[config.mk]
export PLATFORM = ihp-sg13g2
export DESIGN_NAME = mors_to_num
export DESIGN_NICKNAME = d
export VERILOG_FILES = /design/src/rtl/mors_to_num_pkg.sv /design/src/rtl/mors_to_num_digit_lut.sv /design/src/rtl/mors_to_num.sv
export SDC_FILE = /design/constraint.sdc
export NUM_CORES = 1
export LEC_CHECK = 0
export ABC_AREA = 1
export BUFFER_PORTS_ARGS = -buffer_cell sg13g2_buf_2
export CAP_MARGIN = 15
export CORE_ASPECT_RATIO = 1.1
export CORE_MARGIN = 24
export CORE_UTILIZATION = 25
export CTS_CLUSTER_SIZE = 8
export DETAILED_ROUTE_END_ITERATION = 10
export GPL_ROUTABILITY_DRIVEN = 0
export GPL_TIMING_DRIVEN = 0
export HOLD_SLACK_MARGIN = 0.1
export PLACE_DENSITY = 0.39
export SLEW_MARGIN = 20
export SYNTH_ARGS = -nofsm -noshare
export SYNTH_HDL_FRONTEND = slang
export SYNTH_SLANG_ARGS = --single-unit
[constraint.sdc]
create_clock -name clk -period 3.8 [get_ports clk]
set_clock_uncertainty 0.1 [all_clocks]
set_input_delay 0.57 -clock clk [delete_from_list [all_inputs] [get_ports clk]]
set_output_delay 0.57 -clock clk [all_outputs]
set_load 0.005 [all_outputs]
[src/rtl/mors_to_num_pkg.sv]
// Shared Morse definitions for the mors_to_num receiver.
// Contents:
//   - unit constants (dot/dash mark lengths, char/word gap lengths, in units)
//   - FSM state encoding (IDLE, MARK, SPACE, GAP)
//   - decoded-digit result type
//   - digit_pattern(): the 5-element pattern of digit 0-9, first element in bit 4, 1 = dash
package mors_to_num_pkg;

  localparam int DOT_UNITS       = 1;
  localparam int DASH_UNITS      = 3;
  localparam int CHAR_GAP_UNITS  = 3;
  localparam int WORD_GAP_UNITS  = 7;
  localparam int ELEMS_PER_DIGIT = 5;

  localparam logic [1:0] ST_IDLE  = 2'd0;
  localparam logic [1:0] ST_MARK  = 2'd1;
  localparam logic [1:0] ST_SPACE = 2'd2;
  localparam logic [1:0] ST_GAP   = 2'd3;

  typedef struct packed {
    logic       valid;
    logic [3:0] digit;
  } digit_dec_t;

  function automatic logic [4:0] digit_pattern(input logic [3:0] d);
    logic [4:0] pat;
    case (d)
      4'd0:    pat = 5'b11111;
      4'd1:    pat = 5'b01111;
      4'd2:    pat = 5'b00111;
      4'd3:    pat = 5'b00011;
      4'd4:    pat = 5'b00001;
      4'd5:    pat = 5'b00000;
      4'd6:    pat = 5'b10000;
      4'd7:    pat = 5'b11000;
      4'd8:    pat = 5'b11100;
      4'd9:    pat = 5'b11110;
      default: pat = 5'b00000;
    endcase
    return pat;
  endfunction

endpackage

[src/rtl/mors_to_num_digit_lut.sv]
// Combinational Morse digit decoder.
// Ports:
//   elem      in  5  collected elements, first element in bit 4, 1 = dash
//   elem_cnt  in  3  number of elements collected
//   dec       out    {valid, digit}; valid only for exactly five elements forming a digit
module mors_to_num_digit_lut
  import mors_to_num_pkg::*;
(
  input  logic [4:0] elem,
  input  logic [2:0] elem_cnt,
  output digit_dec_t dec
);

  // Search the ten digit patterns for a match
  always_comb begin
    dec = '0;
    if (elem_cnt == 3'(ELEMS_PER_DIGIT)) begin
      for (int i = 0; i < 10; i++) begin
        if (elem == digit_pattern(4'(i))) begin
          dec.valid = 1'b1;
          dec.digit = 4'(i);
        end else begin
        end
      end
    end else begin
      dec = '0;
    end
  end

endmodule

[src/rtl/mors_to_num.sv]
// Morse receiver: measures mark/space run lengths on `mors`, rebuilds dots and
// dashes, decodes digit characters and accumulates them into a 0..31 number.
// A word gap ends the number with either a num_valid or an err pulse.
// Ports:
//   clk        in   1  system clock, rising edge
//   rst        in   1  asynchronous active-low reset
//   mors       in   1  Morse line (1 = mark), synchronous to clk
//   num        out  5  last decoded number, held until the next num_valid
//   num_valid  out  1  one-cycle pulse, num updated in the same cycle
//   err        out  1  one-cycle pulse in place of num_valid for a malformed number
//   busy       out  1  high while a number is in progress
module mors_to_num
  import mors_to_num_pkg::*;
#(
  parameter int UNIT_CYC   = 1,
  parameter int CHAR_UNITS = CHAR_GAP_UNITS,
  parameter int WORD_UNITS = WORD_GAP_UNITS
) (
  input  logic       clk,
  input  logic       rst,
  input  logic       mors,
  output logic [4:0] num,
  output logic       num_valid,
  output logic       err,
  output logic       busy
);

  localparam int RUN_MAX = WORD_UNITS * UNIT_CYC;
  localparam int RUN_W   = $clog2(RUN_MAX + 1);
  localparam logic [RUN_W-1:0] RUN_SAT  = RUN_W'(RUN_MAX);
  localparam logic [RUN_W-1:0] RUN_ONE  = RUN_W'(1);
  localparam logic [RUN_W-1:0] CHAR_RUN = RUN_W'(CHAR_UNITS * UNIT_CYC);
  // Marks shorter than the dot/dash midpoint (2 units) are dots
  localparam logic [RUN_W-1:0] DASH_MIN = RUN_W'(((DOT_UNITS + DASH_UNITS) / 2) * UNIT_CYC);

  logic             level_r;
  logic [RUN_W-1:0] run_cnt_r;
  logic [RUN_W-1:0] run_nxt_s;
  logic [1:0]       state_r;
  logic [1:0]       state_nxt_s;
  logic             elem_end_s;
  logic             char_end_s;
  logic             word_end_s;
  logic             is_dash_s;
  logic [4:0]       elem_r;
  logic [2:0]       elem_cnt_r;
  logic [4:0]       acc_r;
  logic             err_flag_r;
  logic [8:0]       acc_mul_s;
  digit_dec_t       dec_s;
  logic [4:0]       num_r;
  logic             num_valid_r;
  logic             err_r;
  logic             busy_r;

  mors_to_num_digit_lut u_lut (
    .elem     (elem_r),
    .elem_cnt (elem_cnt_r),
    .dec      (dec_s)
  );

  // Run length including the current sample: restarts at 1 on a level change, saturates
  always_comb begin
    if (mors != level_r) begin
      run_nxt_s = RUN_ONE;
    end else if (run_cnt_r == RUN_SAT) begin
      run_nxt_s = RUN_SAT;
    end else begin
      run_nxt_s = run_cnt_r + RUN_ONE;
    end
  end

  // In MARK the registered run is the mark length seen so far
  assign is_dash_s = (run_cnt_r >= DASH_MIN);
  assign acc_mul_s = ({4'b0000, acc_r} * 9'd10) + {5'b00000, dec_s.digit};

  // Next-state logic and event strobes for element, character and word ends
  always_comb begin
    state_nxt_s = state_r;
    elem_end_s  = 1'b0;
    char_end_s  = 1'b0;
    word_end_s  = 1'b0;
    case (state_r)
      ST_IDLE: begin
        if (mors) begin
          state_nxt_s = ST_MARK;
        end else begin
          state_nxt_s = ST_IDLE;
        end
      end
      ST_MARK: begin
        if (!mors) begin
          state_nxt_s = ST_SPACE;
          elem_end_s  = 1'b1;
        end else begin
          state_nxt_s = ST_MARK;
        end
      end
      ST_SPACE: begin
        if (mors) begin
          state_nxt_s = ST_MARK;
        end else if (run_nxt_s == CHAR_RUN) begin
          state_nxt_s = ST_GAP;
          char_end_s  = 1'b1;
        end else begin
          state_nxt_s = ST_SPACE;
        end
      end
      ST_GAP: begin
        if (mors) begin
          state_nxt_s = ST_MARK;
        end else if (run_nxt_s == RUN_SAT) begin
          state_nxt_s = ST_IDLE;
          word_end_s  = 1'b1;
        end else begin
          state_nxt_s = ST_GAP;
        end
      end
      default: begin
        state_nxt_s = ST_IDLE;
      end
    endcase
  end

  // Line level, run counter and FSM state
  always_ff @(posedge clk or negedge rst) begin
    if (!rst) begin
      level_r   <= 1'b0;
      run_cnt_r <= '0;
      state_r   <= ST_IDLE;
    end else begin
      level_r   <= mors;
      run_cnt_r <= run_nxt_s;
      state_r   <= state_nxt_s;
    end
  end

  // Element shift register, digit accumulation and malformed-number flag
  always_ff @(posedge clk or negedge rst) begin
    if (!rst) begin
      elem_r     <= 5'b00000;
      elem_cnt_r <= 3'd0;
      acc_r      <= 5'd0;
      err_flag_r <= 1'b0;
    end else if (elem_end_s) begin
      if (elem_cnt_r == 3'(ELEMS_PER_DIGIT)) begin
        // Too many elements: the character cannot be a digit
        err_flag_r <= 1'b1;
      end else begin
        elem_r     <= {elem_r[3:0], is_dash_s};
        elem_cnt_r <= elem_cnt_r + 3'd1;
      end
    end else if (char_end_s) begin
      elem_r     <= 5'b00000;
      elem_cnt_r <= 3'd0;
      if (err_flag_r) begin
        // Number already bad: later digits are ignored
        acc_r <= acc_r;
      end else if (!dec_s.valid) begin
        err_flag_r <= 1'b1;
      end else if (acc_mul_s > 9'd31) begin
        err_flag_r <= 1'b1;
        acc_r      <= 5'd31;
      end else begin
        acc_r <= acc_mul_s[4:0];
      end
    end else if (word_end_s) begin
      acc_r      <= 5'd0;
      err_flag_r <= 1'b0;
    end else begin
      acc_r <= acc_r;
    end
  end

  // Registered outputs: result pulses on word end, busy follows the next state
  always_ff @(posedge clk or negedge rst) begin
    if (!rst) begin
      num_r       <= 5'd0;
      num_valid_r <= 1'b0;
      err_r       <= 1'b0;
      busy_r      <= 1'b0;
    end else begin
      busy_r      <= (state_nxt_s != ST_IDLE);
      num_valid_r <= word_end_s & ~err_flag_r;
      err_r       <= word_end_s & err_flag_r;
      if (word_end_s && !err_flag_r) begin
        num_r <= acc_r;
      end else begin
        num_r <= num_r;
      end
    end
  end

  assign num       = num_r;
  assign num_valid = num_valid_r;
  assign err       = err_r;
  assign busy      = busy_r;

endmodule

==> results of run 1 <==
## layer usage
layer	part of all wire (%)	track usage (%)
Metal4	0.50	0
Metal3	45	4.77
Metal2	54	7.12
Metal5	0	0
## worst max-delay path, cell delays in order
cell and delay, ps:
buf_2 90, xnor2_1 150, o21ai_1 90, inv_1 60
nor4_1 330, nand3_1 160, nor2b_2 120, a21oi_1 60
## report_power, final
part / switching, mW / internal [mW]
logic: 0.126 / 0.0901
clock network: 0.0642 / 0.0488
registers: 0.0467 / 0.498
## flip-flops by register name (all words and copies together) (netlist names)
name / flops
acc_r: 5
busy: 1
elem_cnt_r: 3
elem_r: 5
err: 1
err_flag_r: 1
level_r: 1
num: 5
num_valid: 1
run_cnt_r: 3
state_r: 2
## cells by family (layout without fill, tap and decap cells)
group / count (synthesis) / count (layout) / synth area share [%]
flops: 28 / 28 / 49.5
mux: 3 / 3 / 1.96
compound gates: 26 / 26 / 8.90
buf+inv: 27 / 46 / 6.48
simple gates: 99 / 99 / 31.1
xor+xnor: 4 / 4 / 2.09
## path summary, 6_finish.rpt
check / endpoint / slack [ps]
min in group asynchronous: run_cnt_r[2] / 660
worst max-delay path: acc_r[0] / 2150
worst min-delay path: num[0] / 210
worst max register to register: acc_r[2] / 2390
max in group asynchronous: acc_r[0] / 2600
worst min register to register: num[0] / 210
## layout make-up
| type | count | area (um^2) |
|---|---|---|
| multi-input cells | 132 | 1220 |
| plain buffers | 1 | 14.5 |
| inverters | 26 | 165 |
| repair buffers | 14 | 120 |
| clock buffers | 5 | 72.6 |
| flip-flops and latches | 28 | 1370 |
| fillers | 752 | 7650 |
## stage by stage
stage	power, mW	setup slack (ps)
after floorplan	0.712	2240
after detailed placement	0.769	1920
after CTS	0.884	2130
final	0.874	2150
after global placement	0.774	1870
after global routing	0.934	1970
## synthesized netlist by cell type
| master | count |
|---|---|
| nand2b_1 | 6 |
| inv_8 | 1 |
| and2_1 | 2 |
| nand4_1 | 3 |
| xnor2_1 | 2 |
| a21oi_2 | 2 |
| nand2_1 | 31 |
| nor2_2 | 4 |
| nor3_2 | 1 |
| nor2_1 | 16 |
| nor2b_2 | 4 |
| nor4_1 | 1 |
| nand3b_1 | 1 |
| dfrbpq_1 | 28 |
| a21oi_1 | 13 |
| o21ai_1 | 11 |
| xor2_1 | 2 |
| inv_1 | 21 |
| mux2_1 | 3 |
| nand2_2 | 5 |
| nand3_1 | 12 |
| buf_4 | 1 |
| inv_2 | 3 |
| nor3_1 | 8 |
| inv_4 | 1 |
| nor2b_1 | 5 |
==> results.md, run 1 <==
* MaxCap Viol Count at 0
* CTS Buf Count at 5
* Crit path DAT at roughly 1600 ps
* H-tree levels at 2
* Via Count at roughly 1200
* Ports at 11
* Clock tree root driver cell: buf_4
* Nets at between 200 and 250
* Yosys top cell area share at 49.5%
* RSZ-0062 raised after global routing: no
* CP Max Fanout at 5
* Initial Utilization at 26.1%
* Most common cell after layout, fill and taps aside: nand2_1
* VDD IR-drop max at ~1800 uV
* Drt drc at 0
* WL final at 4.62 mm
* # diodes at 0
* Syn Std Cell Area at approximately 2800 um^2
* YS warnings at 1
* Layout area overhead at 6.94%
* Leak at about 480 nW
* Worst hold slack at between 200 and 250 ps
* Post-synthesis net count at between 150 and 200
* Postcts setup bufs at 0
* Largest net degree at the start of global routing at 9
* Crit path from: mors
* Die span in x at around 150 um
* Finish-stage setup viols at 0
* Layout Utilization at between 20% and 30%
* Worst setup EP type: register
* Slew Limit Headroom at roughly 84%
* Via density at roughly 5.8
* Hold_sp: num[0]
* CTS-repair resized insts at 0
* CTS Hold Bufs at 0
* Worst Setup Path Type: in -> reg
* Number of buffers added on ports at 10
* Final Critical Period at ~1600 ps
* R2r worst-path depth at 8
* Most frequent cells in the layout: 31 x nand2_1, 28 x dfrbpq_1, 21 x inv_1
* Pwr per Cell Area at roughly 290 nW/um^2
* Layout cell share with drive strength beyond 1 at 18.0%
* DRT iter0 DRCs at 47
* Max-fanout violation count at 0
* Slew at the pin closest to its max-slew limit at about 410 ps
* Metal4 wire length at roughly 23 um
* Setup TNS at 0 ps
* Core Box Area at 10600 um^2
* DRT Pass-1 Iters at 3
* Num Clock Sinks at 28
* FF-to-FF Start: run_cnt_r[2]
* Area after DPL at 2890 um^2
* WL Metal2 at approximately 2.5 mm
* Seq/Total Area, Yosys at slightly below 50%
* Vias in the first global route at ~1300
* Total gr overflow at 0
* Height of the die at between 150 and 200 um
* CTS tree: done
* Hold Path Class: reg -> reg
* DPL Wire Length at between 3 and 4 mm
* Fmax at ~610 MHz
* Outcome: complete, no violations
* Placed Instances at 201
* Yosys reg bits at 28
* Layout Cells excl Fill at 206
* Post-detailed-route count of antenna-violating nets at 0
* Max clock buf depth at 2
* Global Route Usage Sum at roughly 2.9%
* Initial antenna violation count at 0
* Crit path required time at between 3000 and 4000 ps
* Worst hold stages at 2
* Metal3 Wirelength at ~2.1 mm
* Distinct cells, synth at 26
* Final Cycle Share at approximately 43%
* Area contributors post-synth: dfrbpq_1 49%, nand2_1 8.1%, a21oi_1 4.3%
* Area leader, netlist: dfrbpq_1
* Die area at between 20000 and 25000 um^2
* Cell Rows at 28
* Routed WL per cell at between 20 and 25 um
* Tapcells at 0
* Fin. Hold Viols at 0
* CTS clock-pin slew for the worst setup and hold paths at about 60 ps
* First-pass GRT wire length at between 7 and 8 mm
* Final Max Tran Viols at 0
* Worst skew pair latency at approximately 200 ps
* Startpoint Class: primary input
* Fin area at 2960 um^2
* Synth Area per Inst at between 10 and 15 um^2
* Post-Syn Instances at ~190
Power figures use the tool's default switching activity.
==> run 2: changes to the inputs <==
==> constraint.sdc (replaced) <==
create_clock -name clk -period 1.6 [get_ports clk]
set_clock_uncertainty 0.1 [all_clocks]
set_input_delay 0.24 -clock clk [delete_from_list [all_inputs] [get_ports clk]]
set_output_delay 0.24 -clock clk [all_outputs]
set_load 0.005 [all_outputs]
==> run 2 against run 1 <==
Effect of this change: hold slack got worse by 58 ps; final cell count increased by 0.49%; sequential cell count unchanged; critical path type is now reg -> reg; largest power group unchanged.
==> results.md, run 2 (same netlist as run 1, synthesis figures left out) <==
* Outcome: complete, no violations
* Metal2 GRT Util at 7.12% (unchanged)
* Height of the die at 158 um (unchanged)
* Reg-to-Reg End: acc_r[2]
* Num Clock Sinks at 28 (unchanged)
* CTS Buf Count at 5 (unchanged)
* Hold_sp: mors
* Most frequent cells in the layout: 31 x nand2_1, 28 x dfrbpq_1, 21 x inv_1
* Grt peak-use layer: Metal2
* Nets at 212 (+0.47%)
* Setup slack at placement at 52.5 ps (-1870 ps)
* Vias in the first global route at 1281 (unchanged)
* Final Max Tran Viols at 0 (unchanged)
* Post-detailed-route count of antenna-violating nets at 0 (unchanged)
* First-pass GRT wire length at 7.65 mm (unchanged)
* Leak at 482 nW (-0.16%)
* H-tree levels at 2 (unchanged)
* Slew Limit Headroom at 83.8% (unchanged)
* FF-to-FF Start: run_cnt_r[2]
* Max clock buf depth at 2 (unchanged)
* Global Route Usage Sum at 2.92% (unchanged)
* CTS tree: done
* DRT iter0 DRCs at 55 (+17%)
* Crit path DAT at 1380 ps (-240 ps)
* Final Critical Period at 1410 ps
* Layout Cells excl Fill at 207 (+0.49%)
* CP Max Fanout at 7 (+2)
* Most common cell after layout, fill and taps aside: nand2_1
* Via density at 5.83 (-0.15%)
* Largest net degree at the start of global routing at 9 (unchanged)
* Number of buffers added on ports at 10 (unchanged)
* RSZ-0062 raised after global routing: no
* Layout area overhead at 7.53%
* Drt drc at 0 (unchanged)
* Fill cell count at 751 (-0.13%)
* Cell Rows at 28 (unchanged)
* Worst Setup Path Type: reg -> reg
* Routed WL per cell at 22.3 um (-0.38%)
* Layout Utilization at 28.1% (+0.15 points)
* Via Count at 1207 (+0.33%)
* R2r worst-path depth at 8 (unchanged)
* # diodes at 0 (unchanged)
* CTS-repair resized insts at 0 (unchanged)
* Crit path required time at 1580 ps (-2190 ps)
* Die span in x at 148 um (unchanged)
* DRT Pass-1 Iters at 3 (unchanged)
* Final Cycle Share at ~88%
* Metal3 Track Usage GR at 4.77% (unchanged)
* Worst skew pair latency at 200 ps (about the same)
* Pwr per Cell Area at 696 nW/um^2 (+140%)
* Core Box Area at 10600 um^2 (unchanged)
* MaxCap Viol Count at 0 (unchanged)
* DPL Wire Length at 3.63 mm (unchanged)
* WL final at 4.62 mm (+0.11%)
* Worst setup EP type: register
* Setup TNS at 0 ps (unchanged)
* Fin. Hold Viols at 0 (unchanged)
* Clock tree root driver cell: buf_4
* Final worst setup slack at 194 ps (-1960 ps)
* Max-fanout violation count at 0 (unchanged)
* Slew at the pin closest to its max-slew limit at 406 ps (unchanged)
* Die area at 23500 um^2 (unchanged)
* Tapcells at 0 (unchanged)
* Initial antenna violation count at 0 (unchanged)
* Placed Instances at 201 (unchanged)
* CTS clock-pin slew for the worst setup and hold paths at 50 ps (about the same)
* Flop2flop setup slack at 190 ps (-2200 ps)
* Ports at 11 (unchanged)
* VDD IR-drop max at 4210 uV (+140%)
* Worst hold stages at 2 (unchanged)
* Hold Path Class: in -> reg
* Metal4 usage at 0% (unchanged)
* Fmax at just over 700 MHz
* Finish-stage setup viols at 0 (unchanged)
* Total gr overflow at 0 (unchanged)
* Initial Utilization at 26.1% (unchanged)
* WHS Endpoint: state_r[1]
* Startpoint Class: register
* Layout cell share with drive strength beyond 1 at 17.9% (-0.087 points)
run 2: changes by cell type in the layout (fill, tap and decap cells not counted):
cell / change
dlygate4sd3_1: +1
run 2: worst max path at each step:
| stage | startpoint | to | slack [ps] | cells after the start |
|---|---|---|---|---|
| final | run_cnt_r[2] | acc_r[2] | 190 | 8 |
| after global routing | run_cnt_r[2] | acc_r[2] | 20 | 8 |
| after CTS | run_cnt_r[2] | acc_r[2] | 180 | 8 |
| after detailed placement | mors | acc_r[0] | 50 | 8 |
| after global placement | mors | acc_r[0] | -2 | 8 |
| after floorplan | mors | acc_r[2] | 370 | 10 |
run 2: worst max-delay path, cell delays in order, from the launching register on:
cell	delay, ps
dfrbpq_1	220
inv_1	60
nor3_1	150
nand4_1	230
nor2b_2	150
a21oi_2	170
inv_4	80
a21oi_2	70
a21oi_1	70
run 2: what timing repair did:
item                                   in CTS  in global routing
setup endpoints to repair                   0                  0
setup buffers                               0                  0
hold buffers                                1                  0
endpoints found under the hold margin       1                  0
run 2: report_power, final:
group	internal (mW)	total [mW]	switching, mW
clock	0.116	0.269	0.152
combinational	0.215	0.513	0.298
sequential	1.18	1.29	0.111
run 2: per-stage QoR:
stage | cell area, um^2 | power (mW) | hold slack [ps]
after floorplan | 2770 | 1.69 | 172
after global placement | 2860 | 1.84 | 194
after detailed placement | 2890 | 1.83 | 196
after CTS | 2980 | 2.10 | 144
after global routing | 2980 | 2.22 | 146
final | 2980 | 2.08 | 152
run 2: routing by layer:
metal | up-vias | part of all wire [%] | wire [um]
Metal1 | 663 | - | -
Metal2 | 540 | 54 | 2500
Metal5 | - | 0 | 0
Metal4 | 0 | 0.50 | 23
Metal3 | 4 | 45 | 2090
run 2: layout make-up:
type                    instances  area (um^2)  area share, %
plain buffers                   1         14.5          0.487
clock buffers                   5         72.6           2.43
inverters                      26          165           5.54
multi-input cells             132         1220           41.0
flip-flops and latches         28         1370           46.0
repair buffers                 15          136           4.56
